The PDK used here is ASAP7 with modified .lib files: the timing, capacitance and power values were changed, while the .lef, .gds and wire RC files are unchanged. All results below are for the modified .lib, and differ from what the original PDK gives.

--- config.mk ---
export PLATFORM = asap7
export DESIGN_NAME = x_top_uart_loopback
export DESIGN_NICKNAME = d
export VERILOG_FILES = /design/src/rtl/x_top_uart_loopback.sv
export SDC_FILE = /design/constraint.sdc
export NUM_CORES = 1
export LEC_CHECK = 0
export ABC_CLOCK_PERIOD_IN_PS = 640
export BUFFER_PORTS_ARGS = -buffer_cell BUFx4_ASAP7_75t_R
export CAP_MARGIN = 40
export CELL_PAD_IN_SITES_DETAIL_PLACEMENT = 0
export CELL_PAD_IN_SITES_GLOBAL_PLACEMENT = 1
export CORE_ASPECT_RATIO = 1.1
export CORE_MARGIN = 1
export CORE_UTILIZATION = 50
export CORNER = TC
export CTS_BUF_LIST = BUFx4_ASAP7_75t_R
export CTS_CLUSTER_SIZE = 20
export DETAILED_ROUTE_END_ITERATION = 10
export GPL_TIMING_DRIVEN = 0
export MAX_ROUTING_LAYER = M5
export PLACE_DENSITY_LB_ADDON = 0.1
export SETUP_SLACK_MARGIN = 15.0
export SLEW_MARGIN = 20
export SYNTH_ARGS = -nofsm -noshare
export SYNTH_HDL_FRONTEND = slang
export SYNTH_HIERARCHICAL = 1
export SYNTH_MINIMUM_KEEP_SIZE = 0
export SYNTH_SLANG_ARGS = --single-unit
export TC_NLDM_LIB_FILES = /design/modified/asap7sc7p5t_AO_RVT_TT_nldm_211120.lib /design/modified/asap7sc7p5t_INVBUF_RVT_TT_nldm_220122.lib /design/modified/asap7sc7p5t_OA_RVT_TT_nldm_211120.lib /design/modified/asap7sc7p5t_SIMPLE_RVT_TT_nldm_211120.lib /design/modified/asap7sc7p5t_SEQ_RVT_TT_nldm_220123.lib
--- constraint.sdc ---
# times in ps, capacitances in fF
create_clock -name i_clk -period 640 [get_ports i_clk]
set_input_delay 32 -clock i_clk [delete_from_list [all_inputs] [get_ports i_clk]]
set_output_delay 32 -clock i_clk [all_outputs]
set_load 10 [all_outputs]
--- src/rtl/x_top_uart_loopback.sv ---
// Buffered UART loopback: rx bytes go through a FIFO and are echoed, case-swapped,
// held or flushed under control of a runtime mode input.

module x_uart_rx #(
  parameter int unsigned p_clk_hz = 1000000,
  parameter int unsigned p_baud   = 9600
) (
  input  logic       i_clk,
  input  logic       i_nrst,
  input  logic       i_rx,
  output logic       o_valid,
  output logic [7:0] o_data
);
  localparam int unsigned Cpb = p_clk_hz / p_baud;
  localparam int unsigned Cw  = $clog2(Cpb);
  localparam logic [Cw-1:0] CntFull = Cw'(Cpb - 1);
  localparam logic [Cw-1:0] CntHalf = Cw'(Cpb / 2 - 1);

  localparam logic [1:0] StIdle  = 2'd0;
  localparam logic [1:0] StStart = 2'd1;
  localparam logic [1:0] StData  = 2'd2;
  localparam logic [1:0] StStop  = 2'd3;

  logic [1:0]    sync_q;
  logic          rx_s;
  logic [1:0]    state_q, state_d;
  logic [Cw-1:0] cnt_q, cnt_d;
  logic [2:0]    bit_q, bit_d;
  logic [7:0]    data_q, data_d;
  logic          valid_q, valid_d;

  assign rx_s    = sync_q[1];
  assign o_valid = valid_q;
  assign o_data  = data_q;

  always_comb begin
    state_d = state_q;
    cnt_d   = cnt_q + 1'b1;
    bit_d   = bit_q;
    data_d  = data_q;
    valid_d = 1'b0;
    case (state_q)
      StIdle: begin
        cnt_d = '0;
        if (!rx_s) state_d = StStart;
      end
      // Re-check the start bit at mid-bit to reject glitches.
      StStart: begin
        if (cnt_q == CntHalf) begin
          cnt_d   = '0;
          bit_d   = '0;
          state_d = rx_s ? StIdle : StData;
        end
      end
      StData: begin
        if (cnt_q == CntFull) begin
          cnt_d  = '0;
          data_d = {rx_s, data_q[7:1]};
          bit_d  = bit_q + 3'd1;
          if (bit_q == 3'd7) state_d = StStop;
        end
      end
      StStop: begin
        if (cnt_q == CntFull) begin
          state_d = StIdle;
          valid_d = rx_s;
        end
      end
      default: state_d = StIdle;
    endcase
  end

  always_ff @(posedge i_clk or negedge i_nrst) begin
    if (!i_nrst) begin
      sync_q  <= 2'b11;
      state_q <= StIdle;
      cnt_q   <= '0;
      bit_q   <= '0;
      data_q  <= '0;
      valid_q <= 1'b0;
    end else begin
      sync_q  <= {sync_q[0], i_rx};
      state_q <= state_d;
      cnt_q   <= cnt_d;
      bit_q   <= bit_d;
      data_q  <= data_d;
      valid_q <= valid_d;
    end
  end
endmodule

module x_uart_tx #(
  parameter int unsigned p_clk_hz = 1000000,
  parameter int unsigned p_baud   = 9600
) (
  input  logic       i_clk,
  input  logic       i_nrst,
  input  logic       i_valid,
  input  logic [7:0] i_data,
  output logic       o_accept,
  output logic       o_tx
);
  localparam int unsigned Cpb = p_clk_hz / p_baud;
  localparam int unsigned Cw  = $clog2(Cpb);
  localparam logic [Cw-1:0] CntFull = Cw'(Cpb - 1);

  logic          busy_q, busy_d;
  logic [Cw-1:0] cnt_q, cnt_d;
  logic [3:0]    bit_q, bit_d;
  logic [8:0]    shift_q, shift_d;
  logic          tx_q, tx_d;

  assign o_accept = !busy_q;
  assign o_tx     = tx_q;

  // bit_q counts periods: 0 is start, 1..8 data, 9 stop.
  always_comb begin
    busy_d  = busy_q;
    cnt_d   = cnt_q;
    bit_d   = bit_q;
    shift_d = shift_q;
    tx_d    = tx_q;
    if (!busy_q) begin
      if (i_valid) begin
        busy_d  = 1'b1;
        tx_d    = 1'b0;
        shift_d = {1'b1, i_data};
        cnt_d   = '0;
        bit_d   = '0;
      end
    end else begin
      cnt_d = cnt_q + 1'b1;
      if (cnt_q == CntFull) begin
        cnt_d = '0;
        if (bit_q == 4'd9) begin
          busy_d = 1'b0;
        end else begin
          tx_d    = shift_q[0];
          shift_d = {1'b1, shift_q[8:1]};
          bit_d   = bit_q + 4'd1;
        end
      end
    end
  end

  always_ff @(posedge i_clk or negedge i_nrst) begin
    if (!i_nrst) begin
      busy_q  <= 1'b0;
      cnt_q   <= '0;
      bit_q   <= '0;
      shift_q <= '1;
      tx_q    <= 1'b1;
    end else begin
      busy_q  <= busy_d;
      cnt_q   <= cnt_d;
      bit_q   <= bit_d;
      shift_q <= shift_d;
      tx_q    <= tx_d;
    end
  end
endmodule

module x_top_uart_loopback #(
  parameter int unsigned p_clk_hz = 1000000,
  parameter int unsigned p_baud   = 9600,
  parameter int unsigned p_depth  = 16,
  localparam int unsigned LW      = $clog2(p_depth) + 1
) (
  input  logic          i_clk,
  input  logic          i_nrst,
  input  logic          i_rx,
  output logic          o_tx,
  input  logic [1:0]    i_mode,
  input  logic          i_clr_ovf,
  output logic [LW-1:0] o_level,
  output logic          o_empty,
  output logic          o_full,
  output logic          o_overflow
);
  localparam int unsigned Aw = LW - 1;

  logic          rx_valid;
  logic [7:0]    rx_data;
  logic          tx_valid;
  logic          tx_accept;
  logic [7:0]    tx_data;
  logic [7:0]    head;
  logic          is_alpha;
  logic          flush, push_req, push, pop, drop;
  logic [LW-1:0] wr_q, rd_q;
  logic          ovf_q;
  logic [7:0]    mem_q [p_depth];

  x_uart_rx #(
    .p_clk_hz (p_clk_hz),
    .p_baud   (p_baud)
  ) u_rx (
    .i_clk   (i_clk),
    .i_nrst  (i_nrst),
    .i_rx    (i_rx),
    .o_valid (rx_valid),
    .o_data  (rx_data)
  );

  x_uart_tx #(
    .p_clk_hz (p_clk_hz),
    .p_baud   (p_baud)
  ) u_tx (
    .i_clk    (i_clk),
    .i_nrst   (i_nrst),
    .i_valid  (tx_valid),
    .i_data   (tx_data),
    .o_accept (tx_accept),
    .o_tx     (o_tx)
  );

  assign o_level    = wr_q - rd_q;
  assign o_empty    = (wr_q == rd_q);
  assign o_full     = (wr_q[Aw-1:0] == rd_q[Aw-1:0]) && (wr_q[Aw] != rd_q[Aw]);
  assign o_overflow = ovf_q;

  assign flush    = (i_mode == 2'd3);
  assign push_req = rx_valid && !flush;
  assign tx_valid = !o_empty && !i_mode[1];
  assign pop      = tx_valid && tx_accept;
  // A full FIFO still takes the byte when the head leaves in the same cycle.
  assign push     = push_req && (!o_full || pop);
  assign drop     = push_req && o_full && !pop;

  always_comb begin
    head     = mem_q[rd_q[Aw-1:0]];
    is_alpha = ((head >= 8'h41) && (head <= 8'h5A)) || ((head >= 8'h61) && (head <= 8'h7A));
    tx_data  = ((i_mode == 2'd1) && is_alpha) ? (head ^ 8'h20) : head;
  end

  always_ff @(posedge i_clk or negedge i_nrst) begin
    if (!i_nrst) begin
      wr_q <= '0;
      rd_q <= '0;
    end else if (flush) begin
      wr_q <= '0;
      rd_q <= '0;
    end else begin
      if (push) wr_q <= wr_q + 1'b1;
      if (pop)  rd_q <= rd_q + 1'b1;
    end
  end

  always_ff @(posedge i_clk) begin
    if (push) mem_q[wr_q[Aw-1:0]] <= rx_data;
  end

  // A drop in the same cycle as a clear leaves the flag set.
  always_ff @(posedge i_clk or negedge i_nrst) begin
    if (!i_nrst) begin
      ovf_q <= 1'b0;
    end else if (drop) begin
      ovf_q <= 1'b1;
    end else if (i_clr_ovf) begin
      ovf_q <= 1'b0;
    end
  end
endmodule

--- asap7_excerpts/config.mk ---
# Excerpt of asap7/config.mk
# The design's config.mk overrides what is set with ?=.
export DONT_USE_CELLS          = *x1p*_ASAP7* *xp*_ASAP7*
export DONT_USE_CELLS          += SDF* ICG*
export IO_PLACER_H             ?= M4
export IO_PLACER_V             ?= M5
export MIN_ROUTING_LAYER       ?= M2
export MIN_CLK_ROUTING_LAYER   ?= M4
export MAX_ROUTING_LAYER       ?= M7
--- asap7_excerpts/tech.lef ---
# Excerpt of asap7/lef/asap7_tech_1x_201209.lef
LAYER M1
  TYPE ROUTING ;
  DIRECTION VERTICAL ;
  PITCH 0.036 ;
  WIDTH 0.018 ;
END M1
LAYER M2
  TYPE ROUTING ;
  DIRECTION HORIZONTAL ;
  WIDTH 0.018 ;
  PITCH 0.045 0.036 ;
END M2
LAYER M3
  TYPE ROUTING ;
  DIRECTION VERTICAL ;
  PITCH 0.036 ;
  WIDTH 0.018 ;
END M3
LAYER M4
  TYPE ROUTING ;
  DIRECTION HORIZONTAL ;
  PITCH 0.048 ;
  WIDTH 0.024 ;
END M4
LAYER M5
  TYPE ROUTING ;
  DIRECTION VERTICAL ;
  PITCH 0.048 ;
  WIDTH 0.024 ;
END M5
LAYER M6
  TYPE ROUTING ;
  DIRECTION HORIZONTAL ;
  PITCH 0.064 ;
  WIDTH 0.032 ;
END M6
LAYER M7
  TYPE ROUTING ;
  DIRECTION VERTICAL ;
  PITCH 0.064 ;
  WIDTH 0.032 ;
  TYPE ROUTING ;
  DIRECTION VERTICAL ;
END M7
# Excerpt of asap7/lef/asap7sc7p5t_28_R_1x_220121a.lef
SITE asap7sc7p5t
  CLASS CORE ;
  SIZE 0.054 BY 0.270 ;
END asap7sc7p5t
--- asap7_excerpts/setRC.tcl ---
# Excerpt of asap7/setRC.tcl
# Resistance in kohm and capacitance in fF, per um of wire. Final timing uses extracted values instead.
set_layer_rc -layer M2 -resistance 4.62311E-02 -capacitance 1.84542E-01
set_layer_rc -layer M3 -resistance 3.63251E-02 -capacitance 1.53955E-01
set_layer_rc -layer M4 -resistance 2.03083E-02 -capacitance 1.89434E-01
set_layer_rc -layer M5 -resistance 1.93005E-02 -capacitance 1.71593E-01
set_layer_rc -layer M6 -resistance 1.18619E-02 -capacitance 1.76146E-01
set_layer_rc -layer M7 -resistance 1.25311E-02 -capacitance 1.47030E-01
set_wire_rc -signal -resistance 3.23151E-02 -capacitance 1.73323E-01
set_wire_rc -clock -resistance 5.13971E-02 -capacitance 1.44549E-01
--- asap7_excerpts/modified/cells.lib ---
/* modified .lib: these are not the original PDK's values */
/* Excerpt of the modified library that the flow read. It holds, for a selection of cell families,
   the type with the most instances after synthesis of the first run. Some cells of the worst setup
   path after layout of the first run are included. Delay tables are given for some arcs of that
   path, cut to the rows and columns near its slews and loads. Where several tables fit an arc's
   edges, the slowest sets its delay; tables that set no delay on this path are left out. The other
   tables are samples, cut to their first index points. All files have the units and conditions of
   the first. Everything else is left out. */
/* /design/modified/asap7sc7p5t_AO_RVT_TT_nldm_211120.lib (modified) */
library (asap7sc7p5t_AO_RVT_TT_nldm_211120) {
  delay_model : table_lookup;
  capacitive_load_unit (1,ff);
  leakage_power_unit : "1pW";
  time_unit : "1ps";
  voltage_unit : "1V";
  nom_voltage : 0.7;
  lu_table_template (delay_template_7x7_x1) {
    variable_1 : input_net_transition;
    variable_2 : total_output_net_capacitance;
  }
  power_lut_template (power_template_7x7_x1) {
    variable_1 : input_transition_time;
    variable_2 : total_output_net_capacitance;
  }
  cell (AO21x1_ASAP7_75t_R) {
    area : 0.08748;
    leakage_power () {
      value : 171.08;
    }
    pin (Y) {
      direction : output;
      function : "(A1 * A2) + (B)";
      max_capacitance : 46.08;
      timing () {
        related_pin : "A1";
        timing_sense : positive_unate;
        timing_type : combinational;
        cell_rise (delay_template_7x7_x1) {
          index_1 ("5, 10");
          index_2 ("0.72, 1.44");
          values ( \
            "16.6602, 19.9302", \
            "17.7672, 21.0356" \
          );
        }
      }
      internal_power () {
        related_pin : "B";
        when : "(!A1 * !A2)";
        rise_power (power_template_7x7_x1) {
          index_1 ("5, 10, 20");
          index_2 ("0.72, 1.44, 2.88");
          values ( \
            "0.0697397, 0.0725369, 0.074827", \
            "0.0668693, 0.0695085, 0.0718828", \
            "0.0640568, 0.0662812, 0.0692774" \
          );
        }
      }
    }
    pin (A1) {
      direction : input;
      capacitance : 0.700592;
    }
    pin (A2) {
      direction : input;
      capacitance : 0.718225;
    }
    pin (B) {
      direction : input;
      capacitance : 0.719129;
    }
  }
}
/* /design/modified/asap7sc7p5t_INVBUF_RVT_TT_nldm_220122.lib (modified) */
library (asap7sc7p5t_INVBUF_RVT_TT_nldm_211120) {
  lu_table_template (delay_template_7x7_x1) {
    variable_1 : input_net_transition;
    variable_2 : total_output_net_capacitance;
  }
  cell (BUFx2_ASAP7_75t_R) {
    area : 0.0729;
    leakage_power () {
      value : 197.818;
    }
    pin (Y) {
      direction : output;
      function : "A";
      max_capacitance : 92.16;
    }
    pin (A) {
      direction : input;
      capacitance : 0.587707;
    }
  }
  cell (BUFx3_ASAP7_75t_R) {
    area : 0.08748;
    pin (Y) {
      direction : output;
      function : "A";
      max_capacitance : 92.16;
      timing () {
        related_pin : "A";
        timing_sense : positive_unate;
        timing_type : combinational;
        cell_rise (delay_template_7x7_x1) {
          index_1 ("10, 20, 40, 80");
          index_2 ("11.52, 23.04");
          values ( \
            "30.9745, 46.0287", \
            "34.066, 49.1257", \
            "39.4234, 54.4671", \
            "46.5134, 61.5852" \
          );
        }
      }
    }
    pin (A) {
      direction : input;
      capacitance : 0.692549;
    }
  }
  cell (INVx1_ASAP7_75t_R) {
    area : 0.04374;
    leakage_power () {
      value : 100.271;
    }
    pin (Y) {
      direction : output;
      function : "!A";
      max_capacitance : 46.08;
    }
    pin (A) {
      direction : input;
      capacitance : 0.781109;
    }
  }
  cell (INVx2_ASAP7_75t_R) {
    area : 0.05832;
    pin (Y) {
      direction : output;
      function : "!A";
      max_capacitance : 92.16;
      timing () {
        related_pin : "A";
        timing_sense : negative_unate;
        timing_type : combinational;
        cell_rise (delay_template_7x7_x1) {
          index_1 ("20, 40");
          index_2 ("5.76, 11.52");
          values ( \
            "22.8586, 35.3242", \
            "30.5923, 43.5602" \
          );
        }
      }
    }
    pin (A) {
      direction : input;
      capacitance : 1.50294;
    }
  }
}
/* /design/modified/asap7sc7p5t_OA_RVT_TT_nldm_211120.lib (modified) */
library (asap7sc7p5t_OA_RVT_TT_nldm_211120) {
  lu_table_template (delay_template_7x7_x1) {
    variable_1 : input_net_transition;
    variable_2 : total_output_net_capacitance;
  }
  cell (OA211x2_ASAP7_75t_R) {
    area : 0.11664;
    leakage_power () {
      value : 223.409;
    }
    pin (Y) {
      direction : output;
      function : "(A1 * B * C) + (A2 * B * C)";
      max_capacitance : 92.16;
      timing () {
        related_pin : "A1";
        timing_sense : positive_unate;
        timing_type : combinational;
        cell_rise (delay_template_7x7_x1) {
          index_1 ("5, 10");
          index_2 ("1.44, 2.88, 5.76");
          values ( \
            "29.6961, 34.4221, 42.3126", \
            "31.2866, 36.0185, 43.8997" \
          );
        }
      }
    }
    pin (A1) {
      direction : input;
      capacitance : 0.473449;
    }
    pin (A2) {
      direction : input;
      capacitance : 0.501401;
    }
    pin (B) {
      direction : input;
      capacitance : 0.381998;
    }
    pin (C) {
      direction : input;
      capacitance : 0.39232;
    }
  }
}
/* /design/modified/asap7sc7p5t_SIMPLE_RVT_TT_nldm_211120.lib (modified) */
library (asap7sc7p5t_SIMPLE_RVT_TT_nldm_211120) {
  lu_table_template (delay_template_7x7_x1) {
    variable_1 : input_net_transition;
    variable_2 : total_output_net_capacitance;
  }
  power_lut_template (power_template_7x7_x1) {
    variable_1 : input_transition_time;
    variable_2 : total_output_net_capacitance;
  }
  cell (AND2x2_ASAP7_75t_R) {
    area : 0.08748;
    leakage_power () {
      value : 209.7;
    }
    pin (Y) {
      direction : output;
      function : "(A * B)";
      max_capacitance : 92.16;
      timing () {
        related_pin : "B";
        timing_sense : positive_unate;
        timing_type : combinational;
        cell_rise (delay_template_7x7_x1) {
          index_1 ("80, 160");
          index_2 ("1.44, 2.88");
          values ( \
            "48.8584, 53.8988", \
            "60.9086, 66.2263" \
          );
        }
      }
    }
    pin (A) {
      direction : input;
      capacitance : 0.536492;
    }
    pin (B) {
      direction : input;
      capacitance : 0.584217;
    }
  }
  cell (FAx1_ASAP7_75t_R) {
    area : 0.20412;
    leakage_power () {
      value : 271.602;
    }
    pin (CON) {
      direction : output;
      function : "(!A * !B) + (!A * !CI) + (!B * !CI)";
      max_capacitance : 46.08;
      timing () {
        related_pin : "CI";
        timing_sense : negative_unate;
        timing_type : combinational;
        when : "(!A * B)";
        cell_rise (delay_template_7x7_x1) {
          index_1 ("40, 80");
          index_2 ("0.72, 1.44");
          values ( \
            "31.2517, 37.7189", \
            "40.7474, 49.4597" \
          );
        }
      }
    }
    pin (SN) {
      direction : output;
      function : "(A * B * !CI) + (A * !B * CI) + (!A * B * CI) + (!A * !B * !CI)";
      max_capacitance : 46.08;
    }
    pin (A) {
      direction : input;
      capacitance : 2.26543;
    }
    pin (B) {
      direction : input;
      capacitance : 2.47592;
    }
    pin (CI) {
      direction : input;
      capacitance : 1.85313;
    }
  }
  cell (NAND2x1_ASAP7_75t_R) {
    area : 0.08748;
    leakage_power () {
      value : 184.296;
    }
    pin (Y) {
      direction : output;
      function : "(!A) + (!B)";
      max_capacitance : 46.08;
      timing () {
        related_pin : "A";
        timing_sense : negative_unate;
        timing_type : combinational;
        cell_rise (delay_template_7x7_x1) {
          index_1 ("5, 10");
          index_2 ("0.72, 1.44, 2.88");
          values ( \
            "12.6601, 16.2764, 23.3298", \
            "14.7528, 18.4879, 25.5178" \
          );
        }
      }
    }
    pin (A) {
      direction : input;
      capacitance : 1.33675;
    }
    pin (B) {
      direction : input;
      capacitance : 1.33695;
    }
  }
  cell (NOR2x1_ASAP7_75t_R) {
    area : 0.08748;
    leakage_power () {
      value : 195.309;
    }
    pin (Y) {
      direction : output;
      function : "(!A * !B)";
      max_capacitance : 46.08;
      timing () {
        related_pin : "A";
        timing_sense : negative_unate;
        timing_type : combinational;
        cell_rise (delay_template_7x7_x1) {
          index_1 ("5, 10");
          index_2 ("0.72, 1.44");
          values ( \
            "12.155, 15.8294", \
            "14.1242, 17.8276" \
          );
        }
      }
      internal_power () {
        related_pin : "B";
        rise_power (power_template_7x7_x1) {
          index_1 ("5, 10, 20");
          index_2 ("0.72, 1.44, 2.88");
          values ( \
            "0.175622, 0.179064, 0.181538", \
            "0.170054, 0.175351, 0.17682", \
            "0.166231, 0.169053, 0.172189" \
          );
        }
      }
    }
    pin (A) {
      direction : input;
      capacitance : 1.3218;
    }
    pin (B) {
      direction : input;
      capacitance : 1.34268;
    }
  }
  cell (OR3x1_ASAP7_75t_R) {
    area : 0.08748;
    leakage_power () {
      value : 219.306;
    }
    pin (Y) {
      direction : output;
      function : "(A) + (B) + (C)";
      max_capacitance : 46.08;
      timing () {
        related_pin : "A";
        timing_sense : positive_unate;
        timing_type : combinational;
        cell_rise (delay_template_7x7_x1) {
          index_1 ("5, 10, 20");
          index_2 ("0.72, 1.44, 2.88");
          values ( \
            "12.1073, 14.8921, 20.1844", \
            "13.6322, 16.4118, 21.7124", \
            "16.2484, 19.0347, 24.3412" \
          );
        }
      }
    }
    pin (A) {
      direction : input;
      capacitance : 0.768962;
    }
    pin (B) {
      direction : input;
      capacitance : 0.718981;
    }
    pin (C) {
      direction : input;
      capacitance : 0.719352;
    }
  }
  cell (TIEHIx1_ASAP7_75t_R) {
    area : 0.04374;
    leakage_power () {
      value : 1.10481;
    }
    pin (H) {
      direction : output;
      function : "1";
    }
  }
  cell (XNOR2x2_ASAP7_75t_R) {
    area : 0.16038;
    leakage_power () {
      value : 281.479;
    }
    pin (Y) {
      direction : output;
      function : "(A * B) + (!A * !B)";
      max_capacitance : 92.16;
      timing () {
        related_pin : "A";
        timing_sense : negative_unate;
        timing_type : combinational;
        when : "!B";
        cell_fall (delay_template_7x7_x1) {
          index_1 ("40, 80");
          index_2 ("1.44, 2.88");
          values ( \
            "62.6404, 67.8902", \
            "72.1015, 77.3314" \
          );
        }
      }
    }
    pin (A) {
      direction : input;
      capacitance : 1.12828;
    }
    pin (B) {
      direction : input;
      capacitance : 1.0908;
    }
  }
}
/* /design/modified/asap7sc7p5t_SEQ_RVT_TT_nldm_220123.lib (modified) */
library (asap7sc7p5t_SEQ_RVT_TT_nldm_220123) {
  lu_table_template (delay_template_7x7) {
    variable_1 : input_net_transition;
    variable_2 : total_output_net_capacitance;
  }
  power_lut_template (passive_power_template_7x1) {
    variable_1 : input_transition_time;
  }
  cell (DFFASRHQNx1_ASAP7_75t_R) {
    area : 0.37908;
    pin (QN) {
      direction : output;
      function : "IQN";
      max_capacitance : 46.08;
      timing () {
        related_pin : "CLK";
        timing_sense : non_unate;
        timing_type : rising_edge;
        cell_fall (delay_template_7x7) {
          index_1 ("10, 20, 40");
          index_2 ("0.72, 1.44");
          values ( \
            "74.5584, 82.6039", \
            "79.1916, 87.2393", \
            "86.9996, 95.057" \
          );
        }
      }
    }
    pin (CLK) {
      direction : input;
      capacitance : 0.578624;
    }
    pin (D) {
      direction : input;
      capacitance : 0.702099;
    }
    pin (RESETN) {
      direction : input;
      capacitance : 0.924737;
    }
    pin (SETN) {
      direction : input;
      capacitance : 1.34931;
    }
    ff (IQN,IQNN) {
      clear : "!SETN";
      clocked_on : "CLK";
      next_state : "!D";
      preset : "!RESETN";
    }
  }
  cell (DFFHQNx1_ASAP7_75t_R) {
    area : 0.2916;
    leakage_power () {
      value : 314.74;
    }
    pin (QN) {
      direction : output;
      function : "IQN";
      max_capacitance : 46.08;
    }
    pin (CLK) {
      direction : input;
      capacitance : 0.59342;
      internal_power () {
        when : "(!D * !QN)";
        fall_power (passive_power_template_7x1) {
          index_1 ("5, 10");
          values ( \
            "0.441854, 0.439212" \
          );
        }
      }
    }
    pin (D) {
      direction : input;
      capacitance : 0.698528;
    }
    ff (IQN,IQNN) {
      clocked_on : "CLK";
      next_state : "!D";
    }
  }
}
# results with the modified .lib
# == Use of the excerpt's cells after synthesis of the first run ==
# synth_cells_by_type
cell_type,count,area_um2
AO21x1,172,15.047
NOR2x1,136,11.897
DFFHQNx1,128,37.325
INVx1,75,3.280
AND2x2,60,5.249
DFFASRHQNx1,55,20.849
NAND2x1,55,4.811
BUFx2,39,2.843
OA211x2,36,4.199
OR3x1,22,1.925
BUFx3,9,0.787
XNOR2x2,7,1.123
FAx1,3,0.612
TIEHIx1,3,0.131
INVx2,1,0.058
other types (41),211,26.477
all cells,1012,136.615

# == Worst setup path after layout of the first run, arc by arc ==
# Extracted parasitics: loads include the wires, and delays are computed at the effective capacitance, not at the whole load.
# layout_path_start
kind,flip-flop to output port
launch_clock_arrival_ps,79.9
# layout_path_arcs
cell_type,pins,edges,wire_delay_in_ps,input_slew_ps,load_fF,cell_delay_ps
DFFASRHQNx1,CLK->QN,rise->fall,0.0,33.2,0.60,83.0
BUFx2,A->Y,fall->fall,0.0,27.1,6.85,35.1
INVx2,A->Y,fall->rise,1.1,28.8,6.41,27.2
BUFx3,A->Y,rise->rise,0.7,38.0,21.51,46.4
AND2x2,B->Y,rise->rise,11.8,80.3,1.91,50.5
FAx1,CI->CON,rise->fall,0.1,21.3,0.88,21.4
INVx1,A->Y,fall->rise,0.1,33.8,2.11,24.4
FAx1,CI->CON,rise->fall,0.2,29.8,1.91,30.8
FAx1,CI->CON,fall->rise,0.1,55.2,1.38,41.6
XNOR2x2,A->Y,rise->fall,0.2,61.6,0.74,65.2
BUFx4,A->Y,fall->fall,0.1,14.6,10.19,36.5
# layout_path_end
arrival_ps,557.3
required_time_ps,608.0
setup_slack_ps,50.7

# results with the modified .lib
==> flow_summary.ini, run 1 <==
[power]
power_leakage_nw = 234
power.density_nw_per_um2 = 3860
ir_worst_vdd_mv = 1.95

[sta]
fin_crit_ps = 589
fmax_mhz = 1700
setup_violations = 0
hold_viol_final = 0
worst_slack_ps = 50.7
post-route-period-util_pct = 92.1
skew_ps = 7.60
slew_headroom_pct = 62.9
worstMarginPinSlew_ps = 119
final_max_slew_viol_count = 0
setup_tns_ps = 0
rsz0062_at_grt = no

[logic_synthesis]
ys_types = 56
syn-mean-instance-area_um2 = 0.135
synth-seq-cells = 183
async_flop_share_pct = 30.1
ys.flop_type = DFFHQNx1
synth_area_leaders = DFFHQNx1 (27%), DFFASRHQNx1 (15%), AO21x1 (11%)
synth_area_um2 = 137
yosysWarnings = 34
synth_most_common_cell = AO21x1
yosysTopAreaCell = DFFHQNx1
synth_common_cells = AO21x1 (172), NOR2x1 (136), DFFHQNx1 (128)
synth_cells = 1012
ys_seq_area_share_pct = 42.6
synth.top_cell.area_share_pct = 27.3

[worst_setup_path]
regToRegSetupSlack_ps = 67
crit_fanout = 19
cp.required_ps = 608
crit_arrival_ps = 557
critPathCaptureType = output port
critical_path_class = flop to output port
worstSetupStartpointType = flop

[routing]
vias = 9108
dr.pass1.iters = 4
ant_nets = 0
drt_iter0_markers = 213
drc = 0
avgViaCountPerCell = 7.26
drt_wl_total_mm = 2.90
wl_per_cell_um = 2.31

[clocking]
cts_tree = done
h-tree-depth = 4
path_clk_slew_ps = 37
cts_buffers = 17
cts_sinks = 183
cts_buffer_depth = 2
clock_latency_ps = 83
cts-root-buf = BUFx4

[floorplan]
dieArea_um2 = 343
start_util_pct = 51.1
fp-row-count = 63
core_area_um2 = 267
die-height_um = 19.3
die_w_um = 17.8
ios = 15

[global_routing]
grt_start_max_net_pins = 45
grt_pass1_vias = 7984
gr-total-overflow = 0
grt_pass1_wl_mm = 4.41
grt_use_total_pct = 13.4

[placement]
io_buffers = 14
hpwl_mm = 2.00
routabilityCongestion = 0.628
place_ws_ps = 81.1

[cells_and_area]
drive_above_1_share_pct = 29.5
syn_to_final_growth_pct = 10.0
diodes = 0
nNetsFinal = 1124

[job]
maxCapViolations = 0

[run_status]
status = completed

[worst_hold_path]
hp-class = input port to flop
[logic make-up (layout without fill, tap and decap cells)]
kind of cell | after synthesis | count (layout) | synth area share, %
and+or+nand+nor | 364 | 364 | 25.3
AOI/OAI and AO/OA | 291 | 291 | 21.4
DFF | 183 | 183 | 42.6
buffers and inverters | 155 | 219 | 8.56
xor gates and xnor gates | 13 | 13 | 1.56
adders and majority gates | 3 | 3 | 0.448
other | 3 | 55 | 0.0961
[cells in the final DEF, fill, tap and decap left out, drive strengths merged, types with 11 or more instances in the layout]
cell type / synthesis / layout
AND2: 66 / 66
AND3: 30 / 30
AO21: 180 / 180
BUF: 79 / 128
DFFASRHQN: 55 / 55
DFFHQN: 128 / 128
INV: 76 / 85
NAND2: 56 / 56
NOR2: 138 / 138
OA21: 27 / 27
OA211: 36 / 36
OAI21: 11 / 11
OR2: 14 / 14
OR3: 23 / 23
TIEHI: 3 / 55
[per-stage QoR]
stage	hold WS [ps]	cells	area (um2)	utilization (%)	total power [mW]
after global routing	2.76	1254	150	56.2	0.595
after global placement	40.8	1204	144	53.9	0.352
final	8.98	1254	150	56.2	0.580
after floorplan	-4.80	1064	139	-	0.342
after detailed placement	40.9	1204	144	53.9	0.353
after CTS	4.57	1252	150	56.0	0.581
[timing repair]
action | 4_1_cts | 5_1_grt
endpoints found under the hold margin | 49 | 6
endpoints found under the setup margin | 2 | 1
resized for setup | 2 | 0
hold buffers | 16 | 1
setup buffers | 0 | 0
[report_power, final]
group | leakage [nW] | switching (mW) | internal [mW]
logic | 178 | 0.0442 | 0.0336
clock network | 7.02 | 0.168 | 0.0673
registers | 49.3 | 0.0142 | 0.253
[state kept, by name (all words and copies together), names as in the netlist]
signal        flops
u_rx/bit_q        3
u_rx/state_q      2
o_overflow        1
u_rx/cnt_q        7
u_rx/o_valid      1
u_rx/sync_q       2
mem_q           128
rd_q              5
u_tx/shift_q      8
u_tx/busy_q       1
wr_q              5
u_tx/cnt_q        7
u_rx/o_data       8
u_tx/o_tx         1
u_tx/bit_q        4
[worst max-delay path: stages, from the launching register on]
cell and delay (ps):
DFFASRHQNx1 83, BUFx2 35, INVx2 27, BUFx3 46, AND2x2 51, FAx1 21, INVx1 24, FAx1 31
FAx1 42, XNOR2x2 65, BUFx4 36
[layer usage]
layer / part of all wire (%) / global-route usage [%] / wire length [um] / up-vias
M5: 1.6 / 2.06 / 47 / 0
M2: 42 / 24.5 / 1230 / 5182
M4: 4.8 / 1.81 / 140 / 39
M3: 51 / 21.7 / 1480 / 361
M7: 0 / - / 0 / -
M1: - / - / - / 3526
M6: 0 / - / 0 / 0
[worst paths after layout]
path / to / cells after the start / start
min in group asynchronous: u_rx/bit_q[0] / 6 / i_nrst
setup reg to reg: u_tx/shift_q[5] / 14 / rd_q[0]
hold / removal: u_rx/sync_q[0] / 5 / i_rx
setup / recovery: o_level[4] / 10 / rd_q[0]
hold reg to reg: u_rx/sync_q[1] / 1 / u_rx/sync_q[0]
max in group asynchronous: u_tx/cnt_q[5] / 8 / i_nrst
[cell type report]
cell class	instances	area [um2]
Clock inverter	15	2.86
Tap cell	126	3.67
Buffer	78	8.30
Timing Repair Buffer	33	3.19
Inverter	76	3.35
Sequential cell	183	58.2
Multi-Input combinational cell	671	66.6
Tie cell	55	2.41
Clock buffer	17	1.74
Fill cell	1511	117
(Power assumes the default switching activity.)
==> run 2: changes to the inputs <==
- ABC_CLOCK_PERIOD_IN_PS: 640 -> 480
- CORE_UTILIZATION: 50 -> 47
- clock period: 640 -> 480 ps (I/O delays scaled with it)
# results with the modified .lib
==> run 2 against run 1 <==
  * The flow now finishes with violations (negative setup slack)
  * Worst hold slack lost 0.45 ps
  * First-iteration DRC count shrank 12%
  * Worst setup slack lost 87 ps
  * Global-route usage is essentially flat
  * Die area grew 5.7%
  * Combinational power grew 33%
  * Largest power group unchanged
==> flow_summary.ini, run 2 (same netlist as run 1, synthesis figures left out) <==
[sta]
setup_violations = 64
worstMarginPinSlew_ps = 122
hold_viol_final = 0
setup_tns_ps = -692
post-route-period-util_pct = 108
rsz0062_at_grt = yes
worst_slack_ps = -36.5
fin_crit_ps = 516
final_max_slew_viol_count = 0
slew_headroom_pct = 62.0
hold_ws_ps = 8.53
skew_ps = 8.70
fmax_mhz = 1940

[worst_setup_path]
crit_path_start = rd_q[1]
r2r-start = rd_q[1]
crit_end = u_tx/shift_q[5]
crit_arrival_ps = 588
regToRegSetupSlack_ps = -36
r2r-end = u_tx/shift_q[5]
critical_path_class = flop to flop
cp_cell_sequence = BUFx4f > AND2x2 > OA211x2 > AOI21x1 > AND4x1 > NOR2x1 > AND4x1 > AOI211x1 > XNOR2x2 > NAND2x1 > OA21x2 > AOI22x1
cp.required_ps = 551
reg2reg_depth = 12
max_stage_delay_ps = 90
cpMostUsedCell = AND4x1
worstSetupStartpointType = flop
cp_slowest_cell = DFFASRHQNx1
critPathCaptureType = flop
crit_fanout = 9

[cells_and_area]
ff_latch_area_um2 = 58.2
drive_above_1_share_pct = 35.6
largest_reg_flops = 128
fin_util_pct = 57.2
layout_common_cells = AO21x1 (172), NOR2x1 (132), DFFHQNx1 (128)
layout_commonest_cell = AO21x1
num-fill-cells = 1572
diodes = 0
multi_input_area_um2 = 67.7
fin_cells = 1345
final_cell_area_um2 = 163
nNetsFinal = 1211
syn_to_final_growth_pct = 19.0

[routing]
drt_wl_total_mm = 3.10
vias = 9529
drc = 0
dr_wl_m4_um = 179
drt_iter0_markers = 188
dr.pass1.iters = 3
wl_per_cell_um = 2.31
wl_m2_mm = 1.31
ant_nets = 0
wl_m3_mm = 1.58
avgViaCountPerCell = 7.08

[floorplan]
core_area_um2 = 284
fp-row-count = 65
start_util_pct = 48.1
ios = 15
dieArea_um2 = 363
die-height_um = 19.9
die_w_um = 18.3

[clocking]
cts_buffer_depth = 2
cts_buffers = 17
cts-root-buf = BUFx4
clock_latency_ps = 84
h-tree-depth = 4
cts_sinks = 183
path_clk_slew_ps = 33
cts_tree = done

[global_routing]
grt_start_max_net_pins = 46
grt_pass1_wl_mm = 4.67
grt_pass1_vias = 8433
gr-total-overflow = 0
grt_use_total_pct = 13.5

[placement]
dp_cells = 1208
hpwl_mm = 2.03
routabilityCongestion = 0.616
place_area_um2 = 145
io_buffers = 14
place_ws_ps = -73.3

[power]
power_leakage_nw = 285
power.density_nw_per_um2 = 4610
ir_worst_vdd_mv = 3.11
p_total_uw = 749

[worst_hold_path]
hp-class = input port to flop

[run_status]
status = finished, violations left
violations = negative setup slack

[job]
maxCapViolations = 0
-- run 2: what timing repair did --
item,4_1_cts,5_1_grt
pin swaps,19,8
endpoints found under the setup margin,140,140
gates cloned,3,0
resized for setup,70,18
hold buffers,17,1
hold endpoints to repair,58,5
setup buffers,58,24
-- run 2: how the worst min path moves through the flow --
stage                     slack [ps]        endpoint  cells past startpoint       from
after floorplan                  -13  u_rx/sync_q[0]                      0     i_nrst
after global placement            33  u_rx/sync_q[0]                      1       i_rx
after CTS                          7      o_overflow                      6  i_clr_ovf
after detailed placement          33  u_rx/sync_q[0]                      1       i_rx
final                              9      o_overflow                      6  i_clr_ovf
after global routing               3         wr_q[0]                      5  i_mode[1]
-- run 2: critical path, delay by kind of cell (launching register included) --
kind            cells  cell delay (ps)
buf+inv             1               33
compound gates      5              134
xor+xnor            1               57
flops               1               90
simple gates        5              185
-- run 2: cell type report --
type,instances,area share (%)
Buffer,79,6.68
Clock buffer,18,1.13
Clock inverter,14,1.03
Inverter,76,2.14
Multi-Input combinational cell,671,41.6
Sequential cell,183,35.8
Tap cell,130,2.33
Tie cell,55,1.48
Timing Repair Buffer,119,7.76
-- run 2: power breakdown --
group | internal, mW | total, mW | switching [mW]
clock network | 0.0859 | 0.288 | 0.202
registers | 0.338 | 0.357 | 0.0192
logic | 0.0448 | 0.104 | 0.0590
total | 0.468 | 0.749 | 0.280
-- run 2: metal layers --
layer | part of all wire [%] | vias to the layer above | GRT usage, %
M1 | - | 3702 | -
M2 | 42 | 5394 | 24.9
M3 | 51 | 396 | 21.7
M4 | 5.8 | 37 | 1.85
M5 | 1.3 | 0 | 1.72
M6 | 0 | 0 | -
M7 | 0 | - | -
==> run 3: changes to the inputs <==
==> constraint.sdc (replaced) <==
# times in ps, capacitances in fF
create_clock -name i_clk -period 480 [get_ports i_clk]
set_input_delay 96 -clock i_clk [delete_from_list [all_inputs] [get_ports i_clk]]
set_output_delay 96 -clock i_clk [all_outputs]
set_load 10 [all_outputs]
# results with the modified .lib
==> run 3 against run 2 <==
  * The run still ends with negative setup slack unresolved
  * First-iteration DRC count is 8.5% lower
  * Largest cell class unchanged
  * Worst setup slack worse by 68 ps
  * Via count is 0.24% lower
  * Combinational power hardly changed
  * Cell count is 1.6% lower
  * Worst hold slack worse by 2.3 ps
  * Sequential share of layout area is 1.7 points lower
  * Critical path depth is 1 lower
  * Total power is 0.53% lower
==> flow_summary.ini, run 3 (same netlist as run 1, synthesis figures left out) <==
[run_status]
status = finished, violations left
violations = negative setup slack

[power]
ir_worst_vdd_mv = 2.83
p_sw_share_pct = 37.5
pwr-share-clk_pct = 38.6
seqPwrFrac_pct = 47.9
power_leakage_nw = 326
power_frac_comb_pct = 13.5
p_int_uw = 465
power.density_nw_per_um2 = 4370
p_sw_uw = 279

[clocking]
h-tree-depth = 4
cts_buffer_depth = 2
clock_latency_ps = 84
cts_sinks = 183
cts_tree = done
path_clk_slew_ps = 34
cts_hold_buf = 0
cts_buffers = 17
cts-root-buf = BUFx4

[cells_and_area]
final_cell_area_um2 = 170
layout_common_cells = AO21x1 (172), DFFHQNx1 (128), NOR2x2 (116)
drive_above_1_share_pct = 43.9
num-fill-cells = 1480
fin_cells = 1324
fin_util_pct = 60.0
syn_to_final_growth_pct = 24.8
layout_commonest_cell = AO21x1
largest_reg_flops = 128
nNetsFinal = 1190
diodes = 0

[floorplan]
core_area_um2 = 284
dieArea_um2 = 363
fp-row-count = 65
ios = 15
start_util_pct = 48.1
die-height_um = 19.9
die_w_um = 18.3

[worst_setup_path]
crit_arrival_ps = 488
critPathCaptureType = output port
regToRegSetupSlack_ps = -53
cp.required_ps = 384
critical_path_class = flop to output port
worstSetupStartpointType = flop
r2r-end = u_tx/shift_q[5]
r2r-start = rd_q[0]
crit_fanout = 2
reg2reg_depth = 16

[placement]
dp_cells = 1208
io_buffers = 14
hpwl_mm = 2.03
routabilityCongestion = 0.611
place_area_um2 = 147

[global_routing]
grt_use_total_pct = 13.7
grt_pass1_vias = 8609
grt_start_max_net_pins = 56
gr-total-overflow = 0
grt_pass1_wl_mm = 4.75

[sta]
slew_headroom_pct = 24.1
hold_viol_final = 0
worst_slack_ps = -104
setup_violations = 117
rsz0062_at_grt = yes
post-route-period-util_pct = 122
skew_ps = 8.90
fmax_mhz = 1710
fin_crit_ps = 584
final_max_slew_viol_count = 0
worstMarginPinSlew_ps = 243

[worst_hold_path]
hp-class = input port to async pin

[job]
maxCapViolations = 0

[routing]
vias = 9506
drt_iter0_markers = 172
wl_per_cell_um = 2.36
drt_wl_total_mm = 3.13
avgViaCountPerCell = 7.18
wl_m3_mm = 1.63
wl_m2_mm = 1.26
dr_wl_m4_um = 204
ant_nets = 0
drc = 0
dr.pass1.iters = 3
run 3: cell types whose count changed in the layout (fill, tap and decap cells not counted), sizes merged:
| cell | change |
|---|---|
| BUF | -21 |
run 3: repair_timing:
| item | CTS | global route |
|---|---|---|
| gates cloned | 14 | 2 |
| pin swaps | 13 | 16 |
| gates resized for setup | 172 | 60 |
| setup endpoints to repair | 137 | 140 |
| setup buffers | 57 | 11 |
run 3: worst max path at each step:
stage          startpoint               to  cells after the start
3_3_place_gp      rd_q[0]  u_tx/shift_q[5]                     14
6_report          rd_q[0]       o_level[3]                     11
4_1_cts           rd_q[0]       o_level[3]                     11
3_5_place_dp      rd_q[0]  u_tx/shift_q[5]                     14
5_1_grt           rd_q[0]       o_level[3]                     11
2_1_floorplan     rd_q[0]       o_level[2]                      8
run 3: metrics by stage:
step | setup WS, ps | hold WS (ps) | total power, mW | setup TNS (ps)
2_1_floorplan | -75.6 | 59.2 | 0.456 | -3025
3_3_place_gp | -81.6 | 66.8 | 0.469 | -2545
3_5_place_dp | -80.4 | 67.4 | 0.470 | -2457
4_1_cts | -109 | 6.49 | 0.746 | -996
5_1_grt | -127 | 1.35 | 0.764 | -2785
6_report | -104 | 6.20 | 0.745 | -1642
run 3: routing by layer:
layer	up-vias	track usage, %	share of wire (%)
M1	3657	-	-
M2	5408	24.2	40
M3	399	22.7	52
M7	-	-	0
M5	0	1.56	1.1
M6	0	-	0
M4	42	2.32	6.5
run 3: power groups by stage:
stage / combinational [mW] / sequential [mW] / clock [mW]
after floorplan: 0.0877 / 0.368 / 0
after global placement: 0.0992 / 0.370 / 0
after detailed placement: 0.100 / 0.370 / 0
after CTS: 0.100 / 0.357 / 0.289
after global routing: 0.105 / 0.358 / 0.300
final: 0.101 / 0.357 / 0.287
run 3: area by class of cell:
type	instances	area, um2	share of cell area (%)
Multi-Input combinational cell	671	74.5	43.7
Timing Repair Buffer	98	13.5	7.94
Clock buffer	18	1.84	1.08
Sequential cell	183	58.2	34.1
Tap cell	130	3.79	2.22
Tie cell	55	2.41	1.41
Buffer	79	11.0	6.47
Inverter	76	3.53	2.07
Clock inverter	14	1.63	0.958
run 3: critical path, cell delays in order, from the launching register on:
cell and delay (ps):
DFFASRHQNx1 83, BUFx3 26, INVx4 11, BUFx6f 20, BUFx12f 18, AND2x4 25
FAx1 26, INVx1 24, FAx1 42, FAx1 83, INVx2 20, BUFx6f 25
